$ cat config.mk
export PLATFORM = asap7
export DESIGN_NAME = brom_scan_max
export DESIGN_NICKNAME = d
export VERILOG_FILES = /design/src/rtl/brom_pkg.sv /design/src/rtl/brom_lat_pipe.sv /design/src/rtl/brom_scan_max.sv
export SDC_FILE = /design/constraint.sdc
export NUM_CORES = 1
export LEC_CHECK = 0
export ABC_AREA = 1
export BUFFER_PORTS_ARGS = -buffer_cell BUFx4_ASAP7_75t_R
export CORE_UTILIZATION = 40
export CORNER = BC
export CTS_CLUSTER_DIAMETER = 50
export DETAILED_ROUTE_END_ITERATION = 7
export GPL_TIMING_DRIVEN = 0
export HOLD_SLACK_MARGIN = 8.0
export PLACE_DENSITY_LB_ADDON = 0.25
export SLEW_MARGIN = 20
export SYNTH_ARGS = -nofsm -noshare
export SYNTH_HDL_FRONTEND = slang
export SYNTH_SLANG_ARGS = --single-unit
export TNS_END_PERCENT = 5
$ cat constraint.sdc
# times in ps, capacitances in fF
create_clock -name clk -period 160 [get_ports clk]
set_input_delay 8 -clock clk [delete_from_list [all_inputs] [get_ports clk]]
set_output_delay 8 -clock clk [all_outputs]
set_load 1 [all_outputs]
$ cat src/rtl/brom_pkg.sv
// Shared definitions for the block-ROM scan sequencer: FSM state encoding and default bus widths.
package brom_pkg;

  localparam int BROM_ADDR_W = 4;
  localparam int BROM_DATA_W = 4;

  // Down-counter width for the drain phase. RD_LAT is limited to 1..3.
  localparam int BROM_DRAIN_CNT_W = 2;

  typedef enum logic [1:0] {
    S_IDLE  = 2'd0,
    S_ISSUE = 2'd1,
    S_DRAIN = 2'd2,
    S_DONE  = 2'd3
  } brom_state_e;

endpackage

$ cat src/rtl/brom_lat_pipe.sv
// RD_LAT-stage delay line of {valid, index} that tracks each issued ROM address until its data returns.
module brom_lat_pipe #(
  parameter int RD_LAT = 1,
  parameter int IDX_W  = 4
) (
  input  logic             clk,
  input  logic             rst_n,
  input  logic             in_valid,
  input  logic [IDX_W-1:0] in_idx,
  output logic             out_valid,
  output logic [IDX_W-1:0] out_idx
);

  logic [RD_LAT-1:0]            valid_q, valid_d;
  logic [RD_LAT-1:0][IDX_W-1:0] idx_q, idx_d;

  always_comb begin
    valid_d    = valid_q;
    idx_d      = idx_q;
    valid_d[0] = in_valid;
    idx_d[0]   = in_idx;
    for (int i = 1; i < RD_LAT; i++) begin
      valid_d[i] = valid_q[i-1];
      idx_d[i]   = idx_q[i-1];
    end
  end

  always_ff @(posedge clk or negedge rst_n) begin
    if (!rst_n) begin
      valid_q <= '0;
      idx_q   <= '0;
    end else begin
      valid_q <= valid_d;
      idx_q   <= idx_d;
    end
  end

  assign out_valid = valid_q[RD_LAT-1];
  assign out_idx   = idx_q[RD_LAT-1];

endmodule

$ cat src/rtl/brom_scan_max.sv
// Block-ROM scan sequencer: issues every address, absorbs read latency, reduces data to max (and index).
// Optional min tracking is enabled by defining BROM_MIN_TRACK_EN.
//
//   state   | meaning
//   S_IDLE  | waiting for start; result registers hold the previous scan
//   S_ISSUE | rom_en=1, rom_addr steps 0..DEPTH-1
//   S_DRAIN | rom_en=0, RD_LAT cycles for the last word to return
//   S_DONE  | one-cycle done pulse, result is final
module brom_scan_max
  import brom_pkg::*;
#(
  parameter int ADDR_W = BROM_ADDR_W,
  parameter int DATA_W = BROM_DATA_W,
  parameter int DEPTH  = 16,
  parameter int RD_LAT = 1
) (
  input  logic              clk,
  input  logic              rst_n,
  input  logic              start,
  output logic              rom_en,
  output logic [ADDR_W-1:0] rom_addr,
  input  logic [DATA_W-1:0] rom_data,
  output logic              busy,
  output logic              done,
  output logic [DATA_W-1:0] max_val,
  output logic [ADDR_W-1:0] max_idx
`ifdef BROM_MIN_TRACK_EN
  ,
  output logic [DATA_W-1:0] min_val,
  output logic [ADDR_W-1:0] min_idx
`endif
);

  localparam logic [ADDR_W-1:0]           LAST_ADDR  = ADDR_W'(DEPTH - 1);
  localparam logic [BROM_DRAIN_CNT_W-1:0] DRAIN_LOAD = BROM_DRAIN_CNT_W'(RD_LAT - 1);

  brom_state_e                 state_q, state_d;
  logic [ADDR_W-1:0]           rom_addr_q, rom_addr_d;
  logic [BROM_DRAIN_CNT_W-1:0] drain_cnt_q, drain_cnt_d;
  logic                        seen_q, seen_d;
  logic [DATA_W-1:0]           max_val_q, max_val_d;
  logic [ADDR_W-1:0]           max_idx_q, max_idx_d;
`ifdef BROM_MIN_TRACK_EN
  logic [DATA_W-1:0]           min_val_q, min_val_d;
  logic [ADDR_W-1:0]           min_idx_q, min_idx_d;
`endif

  logic              ret_valid;
  logic [ADDR_W-1:0] ret_idx;

  brom_lat_pipe #(
    .RD_LAT (RD_LAT),
    .IDX_W  (ADDR_W)
  ) u_lat_pipe (
    .clk       (clk),
    .rst_n     (rst_n),
    .in_valid  (rom_en),
    .in_idx    (rom_addr_q),
    .out_valid (ret_valid),
    .out_idx   (ret_idx)
  );

  always_comb begin
    state_d     = state_q;
    rom_addr_d  = rom_addr_q;
    drain_cnt_d = drain_cnt_q;
    seen_d      = seen_q;

    unique case (state_q)
      S_IDLE: begin
        if (start) begin
          state_d    = S_ISSUE;
          rom_addr_d = '0;
          seen_d     = 1'b0;
        end
      end
      S_ISSUE: begin
        if (rom_addr_q == LAST_ADDR) begin
          state_d     = S_DRAIN;
          drain_cnt_d = DRAIN_LOAD;
        end else begin
          rom_addr_d = rom_addr_q + 1'b1;
        end
      end
      S_DRAIN: begin
        if (drain_cnt_q == '0) begin
          state_d = S_DONE;
        end else begin
          drain_cnt_d = drain_cnt_q - 1'b1;
        end
      end
      S_DONE: begin
        state_d = S_IDLE;
      end
      default: begin
        state_d = S_IDLE;
      end
    endcase

    if (ret_valid) begin
      seen_d = 1'b1;
    end
  end

  // Result registers keep the previous scan until the first word of the new scan returns.
  always_comb begin
    max_val_d = max_val_q;
    max_idx_d = max_idx_q;
`ifdef BROM_MIN_TRACK_EN
    min_val_d = min_val_q;
    min_idx_d = min_idx_q;
`endif
    if (ret_valid) begin
      if (!seen_q || (rom_data > max_val_q)) begin
        max_val_d = rom_data;
        max_idx_d = ret_idx;
      end
`ifdef BROM_MIN_TRACK_EN
      if (!seen_q || (rom_data < min_val_q)) begin
        min_val_d = rom_data;
        min_idx_d = ret_idx;
      end
`endif
    end
  end

  always_ff @(posedge clk or negedge rst_n) begin
    if (!rst_n) begin
      state_q     <= S_IDLE;
      rom_addr_q  <= '0;
      drain_cnt_q <= '0;
      seen_q      <= 1'b0;
      max_val_q   <= '0;
      max_idx_q   <= '0;
`ifdef BROM_MIN_TRACK_EN
      min_val_q   <= '0;
      min_idx_q   <= '0;
`endif
    end else begin
      state_q     <= state_d;
      rom_addr_q  <= rom_addr_d;
      drain_cnt_q <= drain_cnt_d;
      seen_q      <= seen_d;
      max_val_q   <= max_val_d;
      max_idx_q   <= max_idx_d;
`ifdef BROM_MIN_TRACK_EN
      min_val_q   <= min_val_d;
      min_idx_q   <= min_idx_d;
`endif
    end
  end

  assign rom_en   = (state_q == S_ISSUE);
  assign busy     = (state_q == S_ISSUE) || (state_q == S_DRAIN);
  assign done     = (state_q == S_DONE);
  assign rom_addr = rom_addr_q;
  assign max_val  = max_val_q;
  assign max_idx  = max_idx_q;
`ifdef BROM_MIN_TRACK_EN
  assign min_val  = min_val_q;
  assign min_idx  = min_idx_q;
`endif

endmodule
# Yosys cells after proc, flatten, opt, wreduce, memory -nomap -nowiden
# Cells that the tools add are included.
# Widths: inputs -> output; s select.
totals:
  register_bits: 22
  elab_cells: 47
op_classes:
  mux: 13
  n_reduce_logical: 14
  order_cmp: 1
  n_eq_ne: 9
  n_addsub: 2
op_table:
  columns: ["operator", "count"]
  rows:
  - ["$mux 2", 5]
  - ["$ne 2x2->1 const B", 5]
  - ["$reduce_and 3->1", 3]
  - ["$mux 4", 2]
  - ["$pmux 2 s4", 1]
  - ["$pmux 4 s2", 1]
  - ["$reduce_bool 2->1", 4]
  - ["$add 4x1->4 const B", 1]
  - ["$eq 2x2->1 const B", 2]
  - ["$eq 4x4->1 const B", 1]
  - ["$gt 4x4->1", 1]
  - ["$logic_not 2->1", 2]
  - ["$pmux 2 s2", 1]
  - ["$reduce_and 2->1", 2]
  - ["$mux 1", 3]
  - ["$eq 2x1->1 const B", 1]
  - ["$logic_or 1x1->1", 2]
  - ["$sub 2x1->2 const B", 1]
  - ["$logic_not 1->1", 1]

# Logic depth before layout (Yosys ltp)
# Gate-level depths: netlist (run 1).
logic_depth:
  depth_word: 3
  ltp_mapped: 6

# By module
# Synthesis (run 1) repeated with hierarchy kept, for this count alone.
unflattened:
  cells_unflattened: 115
  hier_area_um2: 17.423
modules_own_cells:
  columns: ["module", "n_inst", "seq_area_each_um2", "area_per_inst_um2", "cells_per_inst"]
  rows:
  - ["brom_scan_max", 1, 6.444, 15.119, 104]
  - ["brom_lat_pipe", 1, 1.895, 2.304, 11]

# Least setup slack after synthesis (run 1)
# No wires, ideal clock.
synth_path:
  path_kind: "reg-to-reg"
  start: "register max_val_q[3] (netlist: max_val[3])"
  end: "register max_idx_q[0] (netlist: max_idx[0])"
  path_buffers: 0
  path_stages_with_launch: 7
  period_less_slack_ps: 162.4
  arrival_ps: 147.2
  path_slack_ps: -2.4
  setup_ps: 15.2
  path_cell_list: "DFFASRHQNx1 -> NOR2x1 -> NOR2x1 -> OAI21x1 -> NAND2x2 -> AOI21x1 -> NOR2x2"
synth_between:
  elab_chain_len: 3
synth_rtl:
  columns: ["element", "line_no", "rtl"]
  rows:
  - ["start, declared", "brom_scan_max.sv:41", "logic [DATA_W-1:0] max_val_q, max_val_d;"]
  - ["start signal, assigned", "brom_scan_max.sv:144", "max_val_q <= max_val_d;"]
  - ["$gt 4x4->1", "brom_scan_max.sv:114", "if (!seen_q || (rom_data > max_val_q)) begin"]
  - ["$logic_or 1x1->1", "brom_scan_max.sv:114", null]
  - ["$reduce_and 2->1 (no source line)", null, null]
  - ["end signal, assigned", "brom_scan_max.sv:145", "max_idx_q <= max_idx_d;"]
  - ["end, declared", "brom_scan_max.sv:42", "logic [ADDR_W-1:0] max_idx_q, max_idx_d;"]
# No other way between the ends.
# A chain may end at the register's enable or synchronous reset.

# Final worst setup path (run 1)
layout_path:
  start: "register max_val_q[2] (netlist: max_val[2])"
  end: "register max_idx_q[1] (netlist: max_idx[1])"
# Same word-level chain as after synthesis.

==> results.ini, run 1 <==
[floorplan]
die_w_um=8.580
die_y_um=8.580
io_pins=22
dieArea_um2=73.62
num_rows=24
initial_core_util=0.4091
coreArea_um2=42.34

[sta]
skew_ps=2.939
tightest_slew_ps=75.41
final_max_slew_viol_count=0
holdWs_ps=14.67
fin_crit_ps=157.7
post-route-period-util=0.9858
setup_viol=0
rsz0062_at_grt=yes
fin_ws_ps=2.268
fmaxAchievable_ghz=6.340
final_hold_viol_count=0
tns_ps=0
slew_headroom=0.7643

[clocking]
root_buffer=BUFx2
clkSinkCount=22
cts_tree=built
clk_latency_ps=35
path_clk_slew_ps=26
cts_buffers=3
htreeDepth=1
clockBufferDepth=2

[route]
drt-total-wl_um=288
avgRoutedWirePerCell_um=1.252
ant_nets=0
num_vias=1207
drtIter0Drc=19
drc_errors=0
vias_per_cell=5.248
first_pass_iters=3

[synth]
synthCells=113
synth_area_per_cell_um2=0.1533
seq_area_frac_synth=0.4815
ys_seq_elements=22
yosys-top-cells-area=DFFASRHQNx1 (48%), AOI211x1 (8.1%), NOR2x2 (7.6%)
synth_warnings=1
synth_top_cell_by_area=DFFASRHQNx1
synth.distinct_cells=21
synth_top_area_share=0.4815
synthesis.area_um2=17.32

[placed_design]
dp_slack_ps=-14.02
dp_hpwl_um=219.8
io_buffer_count=21
place_congestion=0.4935
post-place-cells=203

[power_and_ir_drop]
p_seq_frac=0.310
switching_share=0.4274
combPwrFrac=0.600
switching_power_mw=0.5557
intPower_mw=0.7445
ir_drop_mv=8.873
power_frac_clock=0.090
power_density_mw_per_mm2=54010
p_leak_nw=10.93

[critical_path]
reg2regPathDepth=6
r2r_slack_ps=2
r2r_end=max_idx[1]
r2r_start=max_val[2]
critical_path.max_fanout=5
cp.arrival_ps=180
cp.required_ps=183
crit_type=reg -> reg
end_kind=flop
startpoint_type=flop

[min_path]
worstHoldStart=start
min_delay_path_depth=4
hold_end=seen_q
hp-class=in -> reg

[final_layout]
syn_to_final_growth_pct=38.97
n_antenna_cell=0
drive_above_1_share=0.3681
num-nets-final=190
final_cell_mix=DFFASRHQNx1 (22), TIEHIx1 (22), BUFx4 (21), INVx1 (20), BUFx2 (16)
layout.cells.non_filler=230

[run_status]
outcome=finished clean

[global_routing]
grt_usage=0.05288
grt_use_m2=0.1156
gr-max-usage-layer=M2
grt_pass1_vias=1140
grt_max_degree=23
globalRouteOverflowTotal=0
grt_pass1_wl_um=512
use_m4=0.01426
grtUsagem3=0.1034

[job]
drv_cap=0

-- synth_stat cells --
master       instances
INVx3                1
XNOR2x2              1
BUFx2                1
DFFASRHQNx1         22
NAND2x2              2
INVx1               20
AO22x1               1
INVx2                2
AOI21x1              9
NAND2x1              9
OA21x2               1
NOR2x1              10
AND3x1               1
AO21x1               4
NOR2x2               9
OAI22x1              1
AOI211x1             8
AND2x2               1
OR4x1                2
OAI21x1              7
TIEHIx1              1
-- repair_timing --
item                       4_1_cts  5_1_grt
pin swaps                        1        9
hold buffers                    12        0
setup buffers                    3        8
setup endpoints to repair       10       14
gates resized for setup          0        1
hold endpoints to repair        27        0
-- worst max-delay path, stage by stage, from the launching register on --
cell and delay (ps):
DFFASRHQNx1 53, NAND2x1 16, NAND2x1 8, OAI21x1 17, BUFx3 21, AOI211x1 20, NOR2x2 10
-- how the worst max path moves through the flow --
stage | startpoint | to | slack, ps
final | max_val[2] | max_idx[1] | 2
after floorplan | max_val[3] | max_idx[0] | -2
after global placement | max_val[3] | max_idx[3] | -12
after CTS | state_q[0] | busy | -16
after global routing | max_val[1] | max_idx[1] | -5
after detailed placement | max_val[3] | max_idx[2] | -14
-- per-stage QoR --
| step | instance area [µm²] | power, mW | util |
|---|---|---|---|
| 6_report | 24.07 | 1.300 | 0.5685 |
| 2_1_floorplan | 18.24 | 0.9214 | - |
| 3_5_place_dp | 21.78 | 1.109 | 0.5145 |
| 5_1_grt | 24.07 | 1.352 | 0.5685 |
| 3_3_place_gp | 21.78 | 1.099 | 0.5145 |
| 4_1_cts | 23.31 | 1.247 | 0.5506 |
-- routing by layer --
| layer | wire length [µm] | vias up |
|---|---|---|
| M1 | - | 475 |
| M2 | 118 | 670 |
| M3 | 142 | 49 |
| M4 | 14 | 13 |
| M5 | 12 | 0 |
| M6 | 0 | 0 |
| M7 | 0 | - |
-- logic make-up after synthesis --
group                     count (synthesis)  synth area share
and+or+nand+nor                          34            0.2104
buffers and inverters                    24           0.06566
xor gates and xnor gates                  1          0.009259
AOI/OAI and AO/OA                        31            0.2306
DFF                                      22            0.4815
other                                     1          0.002525
-- flip-flops by register name (all words and copies together), names as in the netlist --
name and flops:
seen_q 1, rom_addr 4, max_val 4, u_lat_pipe.out_valid 1
u_lat_pipe.out_idx 4, state_q 2, max_idx 4, drain_cnt_q 2
-- power groups by stage --
stage          registers [mW]  clock network, mW  logic (mW)
3_5_place_dp            0.421                  0       0.688
6_report                0.403              0.117       0.780
5_1_grt                 0.409              0.123       0.820
4_1_cts                 0.410              0.119       0.717
2_1_floorplan           0.413                  0       0.509
3_3_place_gp            0.418                  0       0.681
-- final cells by class --
| cell class | count | area, µm² |
|---|---|---|
| clock buffers | 4 | 0.3937 |
| inverters | 23 | 1.064 |
| fillers | 242 | 18.27 |
| flip-flops and latches | 22 | 8.340 |
| tie cells | 22 | 0.9623 |
| repair buffers | 44 | 3.980 |
| multi-input cells | 66 | 7.859 |
| plain buffers | 1 | 0.07290 |
| well taps | 48 | 1.400 |
No activity file was read; power rests on OpenSTA's default activity.
==> run 2, diff against run 1 <==
- CELL_PAD_IN_SITES_DETAIL_PLACEMENT: unset -> 1
- CELL_PAD_IN_SITES_GLOBAL_PLACEMENT: unset -> 2
- CORE_UTILIZATION: 40 -> 34
==> results.ini, run 2 (synthesized netlist as in run 1, its figures left out) <==
[floorplan]
coreArea_um2=49.66
dieArea_um2=83.48
num_rows=26
io_pins=22
initial_core_util=0.3488
die_w_um=9.137
die_y_um=9.137

[placed_design]
dp_slack_ps=-14.66
placed_area_um2=21.90
place_congestion=0.5188
dp_hpwl_um=228.1
post-place-cells=207
io_buffer_count=21

[critical_path]
crit_start=max_val[2]
critical_path.max_fanout=4
crit_type=reg -> reg
cp.required_ps=183
startpoint_type=flop
cp.arrival_ps=184
end_kind=flop
r2r_start=max_val[2]

[final_layout]
final_cell_mix=DFFASRHQNx1 (22), TIEHIx1 (22), BUFx4 (21), INVx1 (20), BUFx2 (16)
num-nets-final=188
fillers=334
syn_to_final_growth_pct=37.71
drive_above_1_share=0.3556
n_antenna_cell=0
layout.cells.non_filler=232
postLayoutCellArea_um2=23.85

[min_path]
worstHoldStart=start
hp-class=in -> reg

[sta]
slew_headroom=0.7728
tns_ps=-1.848
fin_ws_ps=-0.9475
final_hold_viol_count=0
rsz0062_at_grt=yes
final_max_slew_viol_count=0
fmaxAchievable_ghz=6.213
skew_ps=4.313
post-route-period-util=1.006
holdWs_ps=10.84
setup_viol=2
fin_crit_ps=160.9
tightest_slew_ps=72.69

[route]
ant_nets=0
drtIter0Drc=8
num_vias=1200
first_pass_iters=2
routed-wl-m4_um=17
wl_m3_um=166
drc_errors=0
drt-total-wl_um=313
m2_length_um=115
avgRoutedWirePerCell_um=1.349
vias_per_cell=5.172

[clocking]
htreeDepth=1
clk_latency_ps=37
clkSinkCount=22
ctsResizeCount=0
cts_tree=built
cts_buffers=3
path_clk_slew_ps=31
root_buffer=BUFx2
clockBufferDepth=2

[job]
drv_cap=0

[global_routing]
grt_max_degree=23
grt_pass1_wl_um=542
grt_usage=0.04975
grt_pass1_vias=1222
globalRouteOverflowTotal=0

[power_and_ir_drop]
ir_drop_mv=7.249
power_density_mw_per_mm2=52560
p_leak_nw=10.65

[run_status]
violations=setup timing
outcome=finished, violations left

run 2: changes by cell type in the layout (fill, tap and decap cells not counted):
cell	change
BUFx3	-2
BUFx8	-1
INVx3	+1
NAND2x1	+1
NAND2x2	-1
run 2: final timing paths:
kind | endpoint | slack, ps | cells past startpoint
max | max_idx[1] | -0.9 | 6
min | seen_q | 11 | 4
max reg2reg | max_idx[1] | -0.9 | 6
min reg2reg | seen_q | 40 | 1
max in group asynchronous | drain_cnt_q[0] | 125 | 4
min in group asynchronous | max_val[2] | 15 | 4
run 2: metal layers:
layer  vias up  track usage  share of wire
M7           -            0              0
M6           0            0              0
M5           0      0.02152          0.042
M4          15      0.01580          0.054
M3          42       0.1030           0.53
M2         672       0.1012           0.37
M1         471            -              -
run 2: area by class of cell:
class,count,area (µm²),area share
clock buffers,3,0.2187,0.009169
inverters,23,1.064,0.04462
repair buffers,42,3.805,0.1595
plain buffers,1,0.07290,0.003056
tie cells,22,0.9623,0.04034
flip-flops and latches,22,8.340,0.3496
multi-input cells,66,7.800,0.3270
clock inverters,1,0.07290,0.003056
well taps,52,1.516,0.06357
run 2: through the flow:
stage                 util  power [mW]
global placement    0.4410       1.106
floorplan                -      0.9214
finish              0.4803       1.254
CTS                 0.4803       1.274
detailed placement  0.4410       1.111
global route        0.4803       1.307
run 2: timing repair:
item / 4_1_cts / 5_1_grt
setup endpoints to repair: 10 / 12
hold buffers: 12 / 0
hold endpoints to repair: 27 / 0
pin swaps: 11 / 7
setup buffers: 9 / 0
run 2: worst max-delay path, cell delays in order, from the launching register on:
cell and delay (ps):
DFFASRHQNx1 54, NAND2x1 13, NAND2x1 8, OAI21x1 19
BUFx3 20, AOI211x1 20, NOR2x2 10
run 2: report_power, final:
part	switching [mW]	internal [mW]	total, mW
clock	0.0687	0.0293	0.0980
sequential	0.0679	0.332	0.400
combinational	0.419	0.337	0.756
total	0.555	0.698	1.25
==> run 3, diff against run 2 <==
- CORE_UTILIZATION: 34 -> 40
- clock period: 160 -> 190 ps (I/O delays scaled with it)
==> results.ini, run 3 (synthesized netlist as in run 1, its figures left out) <==
[critical_path]
startpoint_type=flop
cp.depth=5
critPathSlowestCell=DFFASRHQNx1
end_kind=output port
path_buf_inv=3
cpPeakStageDelay_ps=59
r2r_end=max_idx[3]
r2r_start=max_val[3]
cp.arrival_ps=173
cp.required_ps=181
critical_path.top_delay_family=flip-flops
crit_type=reg -> out
critical_path.max_fanout=7
reg2regPathDepth=6
crit_start=state_q[1]
path_cells=INVx2 > NOR2x2 > INVx3 > NAND2x1 > BUFx4
crit_end=busy
r2r_slack_ps=8

[clocking]
clk_latency_ps=36
clockBufferDepth=2
cts_tree=built
cts_setup_buffers=0
ctsResizeCount=0
cts_buffers=3
path_clk_slew_ps=29
cts_hold_buf=12
root_buffer=BUFx2
clkSinkCount=22
htreeDepth=1

[route]
ant_nets=0
drt-total-wl_um=315
drtIter0Drc=2
avgRoutedWirePerCell_um=1.438
drc_errors=0
vias_per_cell=5.178
num_vias=1134
first_pass_iters=3

[sta]
fmaxAchievable_ghz=5.494
tns_ps=0
fin_crit_ps=182.0
rsz0062_at_grt=no
final_hold_viol_count=0
post-route-period-util=0.9579
fin_ws_ps=7.998
setup_viol=0
slew_headroom=0.7689
final_max_slew_viol_count=0
tightest_slew_ps=73.95
skew_ps=3.259

[global_routing]
globalRouteOverflowTotal=0
grt_pass1_wl_um=557
grt_use_m2=0.1110
grt_pass1_vias=1212
grtUsagem3=0.1291
gr-max-usage-layer=M3
grt_max_degree=23
use_m4=0.02030
grt_usage=0.05830

[run_status]
outcome=finished clean

[final_layout]
syn_to_final_growth_pct=32.49
drive_above_1_share=0.3216
layout.cells.non_filler=219
final_cell_mix=DFFASRHQNx1 (22), TIEHIx1 (22), BUFx4 (21), INVx1 (20), BUFx2 (16)
fillers=306
num-nets-final=179
n_antenna_cell=0

[power_and_ir_drop]
p_leak_nw=9.887
power_density_mw_per_mm2=44150
ir_drop_mv=5.999

[placed_design]
place_congestion=0.4886
post-place-cells=203
dp_slack_ps=14.58
dp_hpwl_um=243.3
io_buffer_count=21

[min_path]
hp-class=in -> reg

[floorplan]
die_w_um=8.580
initial_core_util=0.4091
io_pins=22
coreArea_um2=42.34
dieArea_um2=73.62
die_y_um=8.580
num_rows=24

[job]
drv_cap=0

## run 3: changes by cell type in the layout (fill, tap and decap cells not counted), sizes merged
cell  before  now
BUF       46   37
## run 3: metrics by stage
stage                     area [µm²]  hold slack (ps)  utilization  power, mW
after floorplan                18.24           -7.404            -     0.7759
after global placement         21.78            18.65       0.5145     0.9284
after detailed placement       21.78            18.37       0.5145     0.9395
after CTS                      22.95            12.83       0.5420      1.025
after global routing           22.95            12.88       0.5420      1.059
final                          22.95            13.82       0.5420      1.013
## run 3: how the worst min path moves through the flow
stage	startpoint	end	cells after the start
after floorplan	rst_n	drain_cnt_q[0]	0
after detailed placement	rst_n	drain_cnt_q[1]	1
after global placement	rst_n	drain_cnt_q[0]	1
after global routing	start	seen_q	4
final	start	seen_q	4
after CTS	start	seen_q	4
## run 3: area by class of cell
| type | instances | area, µm² | share of cell area |
|---|---|---|---|
| Multi-Input combinational cell | 66 | 7.800 | 0.3399 |
| Clock buffer | 3 | 0.2187 | 0.009530 |
| Clock inverter | 1 | 0.07290 | 0.003177 |
| Sequential cell | 22 | 8.340 | 0.3634 |
| Tap cell | 48 | 1.400 | 0.06099 |
| Buffer | 1 | 0.07290 | 0.003177 |
| Inverter | 23 | 1.064 | 0.04638 |
| Timing Repair Buffer | 33 | 3.018 | 0.1315 |
| Tie cell | 22 | 0.9623 | 0.04193 |
## run 3: worst reg2reg max path, stage by stage (launching register included)
cell	delay, ps
DFFASRHQNx1	53
NOR2x1	14
NOR2x1	11
OAI21x1	29
NAND2x2	35
AOI21x1	17
NOR2x2	9
## run 3: power by group
part,switching [mW],total [mW],internal [mW]
Clock,0.0565,0.0812,0.0247
Sequential,0.0684,0.348,0.279
Combinational,0.334,0.584,0.250
## run 3: per-layer routing
metal  share of wire  wire, µm
M2              0.33       103
M3              0.56       176
M4             0.073        23
M5             0.038        12
M6                 0         0
M7                 0         0
